$ cat src/rtl/ahb_slave_if_if.sv
// rtl/ahb_slave_if_if.sv - AHB-side bus bundle between the AHB master and the bridge front end
interface ahb_slave_if_if;
    logic        Hwrite;
    logic        Hreadyin;
    logic [1:0]  Htrans;
    logic [31:0] Haddr;
    logic [31:0] Hwdata;
    logic [31:0] Prdata;
    logic        valid;
    logic [31:0] Haddr1;
    logic [31:0] Haddr2;
    logic [31:0] Hwdata1;
    logic [31:0] Hwdata2;
    logic        Hwritereg;
    logic        Hwritereg1;
    logic [2:0]  tempselx;
    logic [31:0] Hrdata;
    logic [1:0]  Hresp;
    logic        Herr_ready;

    modport slave (
        input  Hwrite, Hreadyin, Htrans, Haddr, Hwdata, Prdata,
        output valid, Haddr1, Haddr2, Hwdata1, Hwdata2, Hwritereg, Hwritereg1,
               tempselx, Hrdata, Hresp, Herr_ready
    );

    modport master (
        output Hwrite, Hreadyin, Htrans, Haddr, Hwdata, Prdata,
        input  valid, Haddr1, Haddr2, Hwdata1, Hwdata2, Hwritereg, Hwritereg1,
               tempselx, Hrdata, Hresp, Herr_ready
    );
endinterface

$ cat src/rtl/ahb_slave_if.sv
// rtl/ahb_slave_if.sv - AHB front end of the AHB-to-APB bridge; AHB_SLV_ERR_RESP_EN adds the out-of-range ERROR responder
module ahb_slave_if #(
    parameter logic [31:0] BASE_ADDR = 32'h8000_0000,
    parameter logic [31:0] SLOT_SIZE = 32'h0400_0000
) (
    input  logic          Hclk,
    input  logic          Hresetn,
    ahb_slave_if_if.slave bus
);
    localparam logic [1:0]  HTRANS_NONSEQ = 2'b10;
    localparam logic [1:0]  HTRANS_SEQ    = 2'b11;
    localparam int unsigned SLOT_SHIFT    = $clog2(SLOT_SIZE);
    // Computed in 33 bits so a window reaching the top of the address map cannot wrap.
    localparam logic [32:0] WIN_SIZE      = {1'b0, SLOT_SIZE} * 33'd3;

    logic [31:0] addr_off;
    logic [31:0] slot_idx;
    logic        in_range;
    logic        xfer_active;

    always_comb begin
        addr_off     = bus.Haddr - BASE_ADDR;
        slot_idx     = addr_off >> SLOT_SHIFT;
        bus.tempselx = 3'b000;
        if ((bus.Haddr >= BASE_ADDR) && ({1'b0, addr_off} < WIN_SIZE)) begin
            case (slot_idx)
                32'd0:   bus.tempselx = 3'b001;
                32'd1:   bus.tempselx = 3'b010;
                32'd2:   bus.tempselx = 3'b100;
                default: bus.tempselx = 3'b000;
            endcase
        end
    end

    assign in_range    = |bus.tempselx;
    assign xfer_active = (bus.Htrans == HTRANS_NONSEQ) || (bus.Htrans == HTRANS_SEQ);
    assign bus.valid   = Hresetn & bus.Hreadyin & xfer_active & in_range;
    assign bus.Hrdata  = bus.Prdata;

    always_ff @(posedge Hclk or negedge Hresetn) begin
        if (!Hresetn) begin
            bus.Haddr1     <= 32'h0;
            bus.Haddr2     <= 32'h0;
            bus.Hwdata1    <= 32'h0;
            bus.Hwdata2    <= 32'h0;
            bus.Hwritereg  <= 1'b0;
            bus.Hwritereg1 <= 1'b0;
        end else if (bus.Hreadyin) begin
            bus.Haddr1     <= bus.Haddr;
            bus.Haddr2     <= bus.Haddr1;
            bus.Hwdata1    <= bus.Hwdata;
            bus.Hwdata2    <= bus.Hwdata1;
            bus.Hwritereg  <= bus.Hwrite;
            bus.Hwritereg1 <= bus.Hwritereg;
        end
    end

`ifdef AHB_SLV_ERR_RESP_EN
    localparam logic [1:0] E_IDLE = 2'b00;
    localparam logic [1:0] E_ERR1 = 2'b01;
    localparam logic [1:0] E_ERR2 = 2'b10;

    logic [1:0] err_state;

    // Transfers arriving during E_ERR1/E_ERR2 are ignored; the master must answer ERROR with IDLE.
    always_ff @(posedge Hclk or negedge Hresetn) begin
        if (!Hresetn) begin
            err_state <= E_IDLE;
        end else begin
            case (err_state)
                E_IDLE:  if (bus.Hreadyin && xfer_active && !in_range) err_state <= E_ERR1;
                E_ERR1:  err_state <= E_ERR2;
                default: err_state <= E_IDLE;
            endcase
        end
    end

    assign bus.Hresp      = (err_state == E_IDLE) ? 2'b00 : 2'b01;
    assign bus.Herr_ready = (err_state != E_ERR1);
`else
    assign bus.Hresp      = 2'b00;
    assign bus.Herr_ready = 1'b1;
`endif

endmodule

$ cat src/flat_wrapper.sv
// flat-port wrapper written by rule: the top's interface ports become plain ports
module ahb_slave_if_flat 
#(
    parameter logic [31:0] BASE_ADDR = 32'h8000_0000,
    parameter logic [31:0] SLOT_SIZE = 32'h0400_0000
)
  (Hclk, Hresetn, bus_Hwrite, bus_Hreadyin, bus_Htrans, bus_Haddr, bus_Hwdata, bus_Prdata, bus_valid, bus_Haddr1, bus_Haddr2, bus_Hwdata1, bus_Hwdata2, bus_Hwritereg, bus_Hwritereg1, bus_tempselx, bus_Hrdata, bus_Hresp, bus_Herr_ready);
  ahb_slave_if_if bus_i ();
  input  logic Hclk;
  input  logic Hresetn;
  input wire logic [$bits(bus_i.Hwrite)-1:0] bus_Hwrite;
  input wire logic [$bits(bus_i.Hreadyin)-1:0] bus_Hreadyin;
  input wire logic [$bits(bus_i.Htrans)-1:0] bus_Htrans;
  input wire logic [$bits(bus_i.Haddr)-1:0] bus_Haddr;
  input wire logic [$bits(bus_i.Hwdata)-1:0] bus_Hwdata;
  input wire logic [$bits(bus_i.Prdata)-1:0] bus_Prdata;
  output wire logic [$bits(bus_i.valid)-1:0] bus_valid;
  output wire logic [$bits(bus_i.Haddr1)-1:0] bus_Haddr1;
  output wire logic [$bits(bus_i.Haddr2)-1:0] bus_Haddr2;
  output wire logic [$bits(bus_i.Hwdata1)-1:0] bus_Hwdata1;
  output wire logic [$bits(bus_i.Hwdata2)-1:0] bus_Hwdata2;
  output wire logic [$bits(bus_i.Hwritereg)-1:0] bus_Hwritereg;
  output wire logic [$bits(bus_i.Hwritereg1)-1:0] bus_Hwritereg1;
  output wire logic [$bits(bus_i.tempselx)-1:0] bus_tempselx;
  output wire logic [$bits(bus_i.Hrdata)-1:0] bus_Hrdata;
  output wire logic [$bits(bus_i.Hresp)-1:0] bus_Hresp;
  output wire logic [$bits(bus_i.Herr_ready)-1:0] bus_Herr_ready;
  assign bus_i.Hwrite = bus_Hwrite;
  assign bus_i.Hreadyin = bus_Hreadyin;
  assign bus_i.Htrans = bus_Htrans;
  assign bus_i.Haddr = bus_Haddr;
  assign bus_i.Hwdata = bus_Hwdata;
  assign bus_i.Prdata = bus_Prdata;
  assign bus_valid = bus_i.valid;
  assign bus_Haddr1 = bus_i.Haddr1;
  assign bus_Haddr2 = bus_i.Haddr2;
  assign bus_Hwdata1 = bus_i.Hwdata1;
  assign bus_Hwdata2 = bus_i.Hwdata2;
  assign bus_Hwritereg = bus_i.Hwritereg;
  assign bus_Hwritereg1 = bus_i.Hwritereg1;
  assign bus_tempselx = bus_i.tempselx;
  assign bus_Hrdata = bus_i.Hrdata;
  assign bus_Hresp = bus_i.Hresp;
  assign bus_Herr_ready = bus_i.Herr_ready;
  ahb_slave_if #(.BASE_ADDR(BASE_ADDR), .SLOT_SIZE(SLOT_SIZE)) u_core (.Hclk(Hclk), .Hresetn(Hresetn), .bus(bus_i));
endmodule
$ cat config.mk
export PLATFORM = ihp-sg13g2
export DESIGN_NAME = ahb_slave_if_flat
export DESIGN_NICKNAME = d
export VERILOG_FILES = /design/src/rtl/ahb_slave_if_if.sv /design/src/rtl/ahb_slave_if.sv /design/src/flat_wrapper.sv
export SDC_FILE = /design/constraint.sdc
export NUM_CORES = 1
export LEC_CHECK = 0
export BUFFER_PORTS_ARGS = -buffer_cell sg13g2_buf_2
export CAP_MARGIN = 20
export CORE_MARGIN = 20
export CORE_UTILIZATION = 45
export CTS_BUF_LIST = sg13g2_buf_4
export DETAILED_ROUTE_END_ITERATION = 8
export PLACE_DENSITY = 0.83
export SLEW_MARGIN = 20
export SYNTH_ARGS = -nofsm -noshare
export SYNTH_HDL_FRONTEND = slang
export SYNTH_SLANG_ARGS = --single-unit
export TNS_END_PERCENT = 10
$ cat constraint.sdc
create_clock -name Hclk -period 0.8 [get_ports Hclk]
set_clock_uncertainty 0.05 [all_clocks]
set_input_delay 0 -clock Hclk [delete_from_list [all_inputs] [get_ports Hclk]]
set_output_delay 0 -clock Hclk [all_outputs]
set_load 0.02 [all_outputs]
# Word level (Yosys, flattened, before mapping)
# Index checks and enable logic that the tools add are counted.
# totals
register_bits	130
inputBits	102
wordCells	22
# op_classes
add_sub_neg	1
order_cmp	2
n_eq_ne	4
n_mux	2
bitwise	3
n_reduce_logical	4
# op_table
op	count
32-bit greater-or-equal comparator, second input constant	1
32-bit logical NOT	1
32-bit by 28-bit less-than comparator with 1-bit output, second input constant	1
32-bit subtractor, second input constant	1
3-bit one-hot mux with 3 select lines	1
6-bit by 1-bit == test with 1-bit output, second input constant	1
6-bit by 2-bit == test with 1-bit output, second input constant	1
2-bit == test, second input constant	2
1-bit bitwise AND	3
3-bit 2-to-1 mux	1
3-bit OR reduction	1
1-bit logical AND	1
1-bit logical OR	1

# Logic depth before layout (Yosys ltp)
# Gate-level depths: netlist of run 1.
# logic_depth
ltp_word	6
ltp_mapped	4

# Worst setup path before layout of run 1
# No wires, ideal clock.
# synth_timing
path_kind	input-to-output
start	in bus_Hreadyin
end	out bus_valid
arrival_ns	0.541
required_ns	0.750
setup_slack_ns	0.209
stages	4
path_cell_list	buf_8 -> buf_16 -> nand3_1 -> nor4_1
# synth_via
elab_chain_cells	3
# synth_rtl
item	line	source
from (decl)	flat_wrapper.sv:12	input wire logic [$bits(bus_i.Hreadyin)-1:0] bus_Hreadyin;
1-bit bitwise AND (3 in series)	ahb_slave_if.sv:37	assign bus.valid = Hresetn & bus.Hreadyin & xfer_active & in_range;
to (decl)	flat_wrapper.sv:17	output wire logic [$bits(bus_i.valid)-1:0] bus_valid;
# No other way between the ends.

# Worst setup path in the final report of run 1
# layout_timing
start	in bus_Hreadyin
end	reg u_core.bus.Haddr1[26] (netlist name)
# No word-level cell between the ends.

==> results.md, run 1 <==
* Status: complete, but fails checks
* Failing checks: fanout limit
* GRT overflow at 0
* Ys Warns at 1
* FF+latch count, synth at 130
* N_taps at 0
* Crit-path cells: buf_4 > buf_4 > buf_4 > dlygate4sd3_1 > mux2_1
* Pwr/cell area at 1160 nW/um2
* Maximum fanout along the worst path at 8
* Rows at 37
* Clk pin slew, worst setup/hold paths at 0.04 ns
* Final WS setup at 0.00452 ns
* Most frequent cells in the layout: buf_2 (162), mux2_1 (130), dlygate4sd3_1 (108)
* Max VDD drop at 13900 uV
* Arr. time, crit path at 1.00 ns
* Initial Util at 47.1%
* Register area share after synthesis at 66.2%
* Mean Syn Cell Area at 29.9 um2
* DR iter-0 viols at 228
* Switching pwr at 3.37 mW
* CP max stage cell: dlygate4sd3_1
* Min-delay worst type: in2reg
* CP Launch Type: input port
* Final hold vios at 0
* Clk buf depth at 3
* CTS root buffer: buf_4
* Largest net degree at the start of global routing at 17
* Critical path endpoint category: flop
* Critical Path Most Common Cell: buf_4
* Fillers at 732
* Relative slew margins at 90.9%
* Fmax at 1260 MHz
* Pins Over Slew Limit at 0
* Post-DR vias/cell at 5.68
* Final Setup Violations at 0
* Flop pwr share at 59.4%
* Initial antenna violation count at 0
* Die Span Y at 186 um
* CTS tree: done
* Final Util at 71.7%
* Sw frac at 19.9%
* Final net count at 789
* GRT Total Usage at 9.25%
* Sink Count at 130
* Slew @ Worst Pin at 0.228 ns
* Fin Setup TNS at 0 ns
* DP HPWL at 15600 um
* CP Data Required Time at 1.00 ns
* Core area at 20400 um2
* DR pass1 iterations at 4
* Io pins at 271
* Routed Antenna Nets at 0
* Leak at 543 nW
* Number of global-route vias before repair at 4193
* Yosys cell types at 14
* # H-tree levels at 5
* Antenna Cells at 0
* Critical path class: in2reg
* Layout area overhead at 52.1%
* Setup WS pre-CTS at -0.152 ns
* Total power at 17.0 mW
* Synthesized instance count at 322
* Die Area at 34700 um2
* # DRC at 0
* Port bufs at 202
* Final worst path period need at 0.795 ns
* First-pass GRT wire length at 34900 um
* Mapped cell area at 9620 um2
* Clock Power Share at 23.3%
* RSZ-0062 raised after global routing: yes
* Final period util at 99.4%
* Routability cong. at 0.550
* Combinational power share at 17.3%
* Internal power at 13.6 mW
* Max-fanout violation count at 1
* Routed vias at 3904
* Max Cap Viol at 0
* CTS Buf Count at 49
* Avg WL per Cell at 38.7 um
* Clock Latency Late Sink at 0.38 ns
* Share of layout cells above drive strength 1 at 48.0%
* Most common cell after layout, fill and taps aside: buf_2
* Total Wirelength at 26600 um
* CP peak stage delay at 0.50 ns
* Die W at 186 um
[worst max-delay path: cells and delay by family]
kind                   cells  cell delay, ns
buffers and inverters      4            0.79
multiplexers               1            0.21
[worst paths after layout]
| kind | cells after the start | startpoint | endpoint | slack [ns] |
|---|---|---|---|---|
| hold / removal | 3 | bus_Hreadyin | u_core.bus.Haddr2[14] | 0.03 |
| hold reg to reg | 1 | u_core.bus.Hwdata2[8] | u_core.bus.Hwdata2[8] | 0.27 |
| setup / recovery | 5 | bus_Hreadyin | u_core.bus.Haddr1[26] | 0.005 |
| max in group asynchronous | 5 | Hresetn | u_core.bus.Hwdata1[25] | 0.06 |
| min in group asynchronous | 3 | Hresetn | u_core.bus.Haddr1[29] | 0.07 |
| setup reg to reg | 2 | u_core.bus.Hwdata1[0] | u_core.bus.Hwdata1[0] | 0.17 |
[power groups by stage]
stage                     Combinational [mW]  Sequential (mW)  Clock, mW
final                                   2.95             10.1       3.96
after global placement                  2.05             9.94          0
after CTS                               2.47             9.91       3.96
after global routing                    3.09             10.1       4.34
after floorplan                        0.770             10.4          0
after detailed placement                2.09             9.98          0
[per-stage QoR]
step           instances  hold slack [ns]  instance area, um2
6_report             687           0.0343               14600
5_1_grt              687          0.00709               14600
2_1_floorplan        323           0.0145                9630
4_1_cts              680           0.0220               13700
3_3_place_gp         525          -0.0499               11200
3_5_place_dp         527          -0.0499               11300
[sequential cells by signal, summed over array words and instances, names as in the netlist]
register	flops
u_core.bus.Haddr2	32
u_core.bus.Hwdata2	32
u_core.bus.Hwritereg1	1
u_core.bus.Haddr1	32
u_core.bus.Hwritereg	1
u_core.bus.Hwdata1	32
[kinds of logic after synthesis]
family | count (synthesis) | share of synthesized area, %
simple gates | 8 | 0.830
mux | 130 | 24.5
buf+inv | 52 | 8.32
flops | 130 | 66.2
other cells | 2 | 0.151
[metal layers]
layer	routed length, um	global-route usage (%)
Metal4	358	0
Metal5	0	0
Metal3	11500	14.5
Metal2	14800	23.5
[synthesized netlist by cell type (all sizes together)]
cell type	number	area [um2]
nor4	4	43.5
inv	2	10.9
mux2	130	2360
tiehi	1	7.26
dfrbpq	130	6370
and2	1	9.07
nand2b	1	9.07
tielo	1	7.26
buf	50	789
or2	1	9.07
nand3	1	9.07
[layout make-up]
type	count	area (um2)	area share [%]
Multi-Input combinational cell	138	2450	16.7
Inverter	2	10.9	0.0744
Clock inverter	2	10.9	0.0744
Tie cell	3	21.8	0.149
Clock buffer	49	711	4.86
Sequential cell	130	6460	44.1
Timing Repair Buffer	363	4980	34.0
[timing repair]
item	4_1_cts	5_1_grt
resized for setup	3	106
setup buffers	0	1
endpoints found under the setup margin	1	83
endpoints found under the hold margin	128	16
hold buffers	102	6
pin swaps	1	1
No activity file was read; power rests on OpenSTA's default activity.
==> run 2, diff against run 1 <==
Settings changed: CORE_UTILIZATION 45 to 52, PLACE_DENSITY 0.83 to 0.93.
Clock period 0.8 ns to 1 ns, I/O delays scaled along.
==> results.md, run 2 (same netlist as run 1, synthesis figures left out) <==
* Avg WL per Cell at 36.1 um
* GRT overflow at 0
* Antenna Cells at 0
* Final period util at 100%
* Max-fanout violation count at 1
* Relative slew margins at 90.3%
* Failing checks: fanout limit, setup timing
* Fmax at 995 MHz
* Max Cap Viol at 0
* N_taps at 0
* Most frequent cells in the layout: buf_2 (213), mux2_1 (130), dfrbpq_1 (130)
* Clock Latency Late Sink at 0.38 ns
* Slew @ Worst Pin at 0.244 ns
* Total Wirelength at 24600 um
* Routed vias at 3841
* Die Area at 31000 um2
* Die W at 176 um
* Final WS setup at -0.00486 ns
* Post-DR vias/cell at 5.65
* Max VDD drop at 11400 uV
* DP HPWL at 15600 um
* Clk buf depth at 3
* Share of layout cells above drive strength 1 at 39.6%
* Sink Count at 130
* Number of global-route vias before repair at 4155
* CP max stage cell: dlygate4sd3_1
* First-pass GRT wire length at 35300 um
* CP Data Required Time at 0.95 ns
* Most common cell after layout, fill and taps aside: buf_2
* Final worst path period need at 1.00 ns
* Status: complete, but fails checks
* Min-delay worst type: in2reg
* # H-tree levels at 5
* Leak at 422 nW
* Clk pin slew, worst setup/hold paths at 0.04 ns
* Core area at 18000 um2
* Final hold vios at 0
* Critical path endpoint category: output port
* Routability cong. at 0.604
* Initial Util at 53.5%
* WL Metal2 at 14300 um
* Hold Slack at 0.0270 ns
* Layout area overhead at 41.4%
* Io pins at 271
* Routed Antenna Nets at 0
* Total power at 13.1 mW
* Rows at 35
* Arr. time, crit path at 0.95 ns
* Postcts setup bufs at 0
* Final net count at 782
* # DRC at 0
* WL Metal4 at 527 um
* Die Span Y at 176 um
* CTS Buf Count at 49
* Largest net degree at the start of global routing at 17
* RSZ-0062 raised after global routing: yes
* CTS tree: done
* Register-to-register setup slack at 0.11 ns
* DR pass1 iterations at 4
* Fin Setup TNS at -0.00486 ns
* Pins Over Slew Limit at 0
* Initial antenna violation count at 0
* Crit-path cells: dlygate4sd3_1 > buf_2 > or2_1 > nor4_1 > buf_2
* Pwr/cell area at 963 nW/um2
* Metal3 wire length at 9770 um
* CTS root buffer: buf_4
* GRT Total Usage at 10.5%
* CP peak stage delay at 0.37 ns
* Final Setup Violations at 1
* Port bufs at 202
* Critical Path Most Common Cell: buf_2
* Maximum fanout along the worst path at 4
* Critical path class: in2out
* CP Launch Type: input port
* DR iter-0 viols at 182
[run 2: changes by cell type in the layout (fill, tap and decap cells not counted), sizes merged]
cell,change
buf,-8
dlygate4sd3,+1
[run 2: per-stage QoR]
step                setup slack [ns]  cell area [um2]  utilization [%]  instances
CTS                          0.00881            13600             75.6        679
floorplan                      0.409             9630                -        323
finish                      -0.00486            13600             75.7        680
global placement               0.155            11100             61.7        519
global route                -0.00282            13600             75.7        680
detailed placement             0.138            11100             61.7        520
[run 2: worst paths after layout]
path	start	to	cells after the start
max in group asynchronous	Hresetn	u_core.bus.Hwdata1[27]	5
hold reg to reg	u_core.bus.Haddr2[3]	u_core.bus.Haddr2[3]	1
hold / removal	bus_Hreadyin	u_core.bus.Hwdata1[19]	4
min in group asynchronous	Hresetn	u_core.bus.Haddr1[20]	3
setup / recovery	bus_Haddr[29]	bus_tempselx[2]	5
setup reg to reg	u_core.bus.Hwdata1[0]	u_core.bus.Hwdata1[0]	2
[run 2: area by class of cell]
cell class                 count  area [um2]
multi-input combinational    138        2440
clock inverter                 2        10.9
inverter                       2        10.9
sequential                   130        6370
clock buffer                  49         711
fill                         617        4370
tie                            3        21.8
timing repair buffer         356        4040
[run 2: metal layers]
| metal | part of all wire (%) | global-route usage [%] | up-vias |
|---|---|---|---|
| Metal3 | 40 | 14.5 | 66 |
| Metal1 | - | - | 1913 |
| Metal4 | 2.1 | 0.513 | 0 |
| Metal2 | 58 | 28.7 | 1862 |
| Metal5 | 0 | 0 | - |
[run 2: timing repair]
item,CTS,global route
gates resized for setup,0,2
endpoints found under the setup margin,0,5
hold buffers,108,1
hold endpoints to repair,110,4
[run 2: report_power, final]
part / internal, mW / total, mW / switching [mW]
Sequential: 7.66 / 7.94 / 0.274
Clock: 1.79 / 3.17 / 1.38
Combinational: 1.04 / 1.99 / 0.954
Total: 10.5 / 13.1 / 2.61
[run 2: critical path, delay by kind of cell]
| kind | cells | cell delay, ns |
|---|---|---|
| buf+inv | 3 | 0.62 |
| simple gates | 2 | 0.33 |
==> run 3, diff against run 2 <==
Settings changed: CORE_UTILIZATION 52 to 35, PLACE_DENSITY 0.93 to 0.68.
==> results.md, run 3 (same netlist as run 1, synthesis figures left out) <==
* Largest net degree at the start of global routing at 17
* Number of global-route vias before repair at 4206
* Most frequent cells in the layout: buf_2 (212), mux2_1 (130), dfrbpq_1 (130)
* Die Area at 42400 um2
* Relative slew margins at 90.6%
* Die W at 206 um
* Status: complete, but fails checks
* Avg WL per Cell at 34.7 um
* Slew @ Worst Pin at 0.236 ns
* Final hold vios at 0
* Max-fanout violation count at 1
* Post-DR vias/cell at 5.38
* CTS Buf Count at 49
* Routability cong. at 0.564
* Fillers at 1370
* Setup WS pre-CTS at 0.0129 ns
* Critical path class: in2reg
* Clk pin slew, worst setup/hold paths at 0.03 ns
* Critical path endpoint category: flop
* # placed instances at 526
* Fin Setup TNS at 0 ns
* Final worst path period need at 0.937 ns
* Failing checks: fanout limit
* Routed Antenna Nets at 0
* First-pass GRT wire length at 34200 um
* # H-tree levels at 5
* Layout area overhead at 43.6%
* Final Setup Violations at 0
* Clk buf depth at 3
* Die Span Y at 206 um
* Pins Over Slew Limit at 0
* CP Launch Type: input port
* RSZ-0062 raised after global routing: no
* GRT overflow at 0
* Io pins at 271
* Max VDD drop at 6560 uV
* CTS root buffer: buf_4
* DR pass1 iterations at 4
* Count of cells resized by post-cts repair at 0
* Share of layout cells above drive strength 1 at 40.4%
* Post-Layout Cell Count at 688
* Routed vias at 3700
* Port bufs at 202
* Postcts setup bufs at 0
* Most common cell after layout, fill and taps aside: buf_2
* Final period util at 93.7%
* Final WS setup at 0.0633 ns
* Leak at 959 nW
* Maximum fanout along the worst path at 8
* N_taps at 0
* Max Cap Viol at 0
* DP HPWL at 15500 um
* Total power at 13.1 mW
* CTS tree: done
* Clock Latency Late Sink at 0.39 ns
* Final net count at 790
* # DRC at 0
* Total Wirelength at 23900 um
* Rows at 43
* Core area at 26900 um2
* DR iter-0 viols at 140
* Initial antenna violation count at 0
* Final Util at 51.3%
* Min-delay worst type: in2reg
* CP Data Required Time at 1.21 ns
* GRT Total Usage at 7.40%
* Initial Util at 35.7%
* Fmax at 1070 MHz
* Arr. time, crit path at 1.15 ns
* Pwr/cell area at 946 nW/um2
* Antenna Cells at 0
* Sink Count at 130
[run 3: changes by cell type in the layout (fill, tap and decap cells not counted)]
cell           delta
buf_8             +3
nand2b_2          -1
buf_2             -1
buf_4             +7
nand2b_1          +1
buf_16            +1
dlygate4sd3_1     +2
buf_1             -4
[run 3: worst paths after layout]
path	from	cells past startpoint	end	slack (ns)
min in group asynchronous	Hresetn	2	u_core.bus.Hwdata1[11]	0.08
min reg2reg	u_core.bus.Hwdata2[0]	1	u_core.bus.Hwdata2[0]	0.27
min	bus_Hreadyin	3	u_core.bus.Haddr1[25]	0.05
max	bus_Hreadyin	5	u_core.bus.Hwdata2[26]	0.06
max reg2reg	u_core.bus.Hwdata1[19]	2	u_core.bus.Hwdata1[19]	0.12
max in group asynchronous	Hresetn	4	u_core.bus.Hwdata1[31]	0.19
[run 3: metrics by stage]
step	area, um2	hold slack, ns
2_1_floorplan	9630	0.0145
5_1_grt	13800	0.0345
4_1_cts	13800	0.0320
6_report	13800	0.0473
3_5_place_dp	11300	-0.0499
3_3_place_gp	11300	-0.0499
[run 3: worst max-delay path: stages]
cell           delay [ns]
buf_2                0.13
dlygate4sd3_1        0.51
buf_4                0.17
buf_2                0.15
mux2_1               0.19
[run 3: final cells by class]
class | instances | area, um2 | share of cell area (%)
flip-flops and latches | 130 | 6370 | 46.1
repair buffers | 364 | 4250 | 30.8
multi-input cells | 138 | 2440 | 17.7
clock buffers | 49 | 711 | 5.15
tie cells | 3 | 21.8 | 0.158
clock inverters | 2 | 10.9 | 0.0788
inverters | 2 | 10.9 | 0.0788
[run 3: per-layer routing]
| metal | vias up | GRT usage [%] | routed length [um] |
|---|---|---|---|
| Metal1 | 1935 | - | - |
| Metal2 | 1747 | 18.3 | 13000 |
| Metal3 | 18 | 12.0 | 10800 |
| Metal4 | 0 | 0 | 98 |
| Metal5 | - | 0 | 0 |
[run 3: report_power, final]
group          internal, mW  switching [mW]  total (mW)
Sequential             7.67           0.254        7.92
Combinational          1.07           0.937        2.00
Clock                  1.79            1.35        3.14
Total                  10.5            2.54        13.1
[run 3: repair_timing]
action                                  CTS  global route
endpoints found under the hold margin   112             0
hold buffers                            111             0
endpoints found under the setup margin    0             0
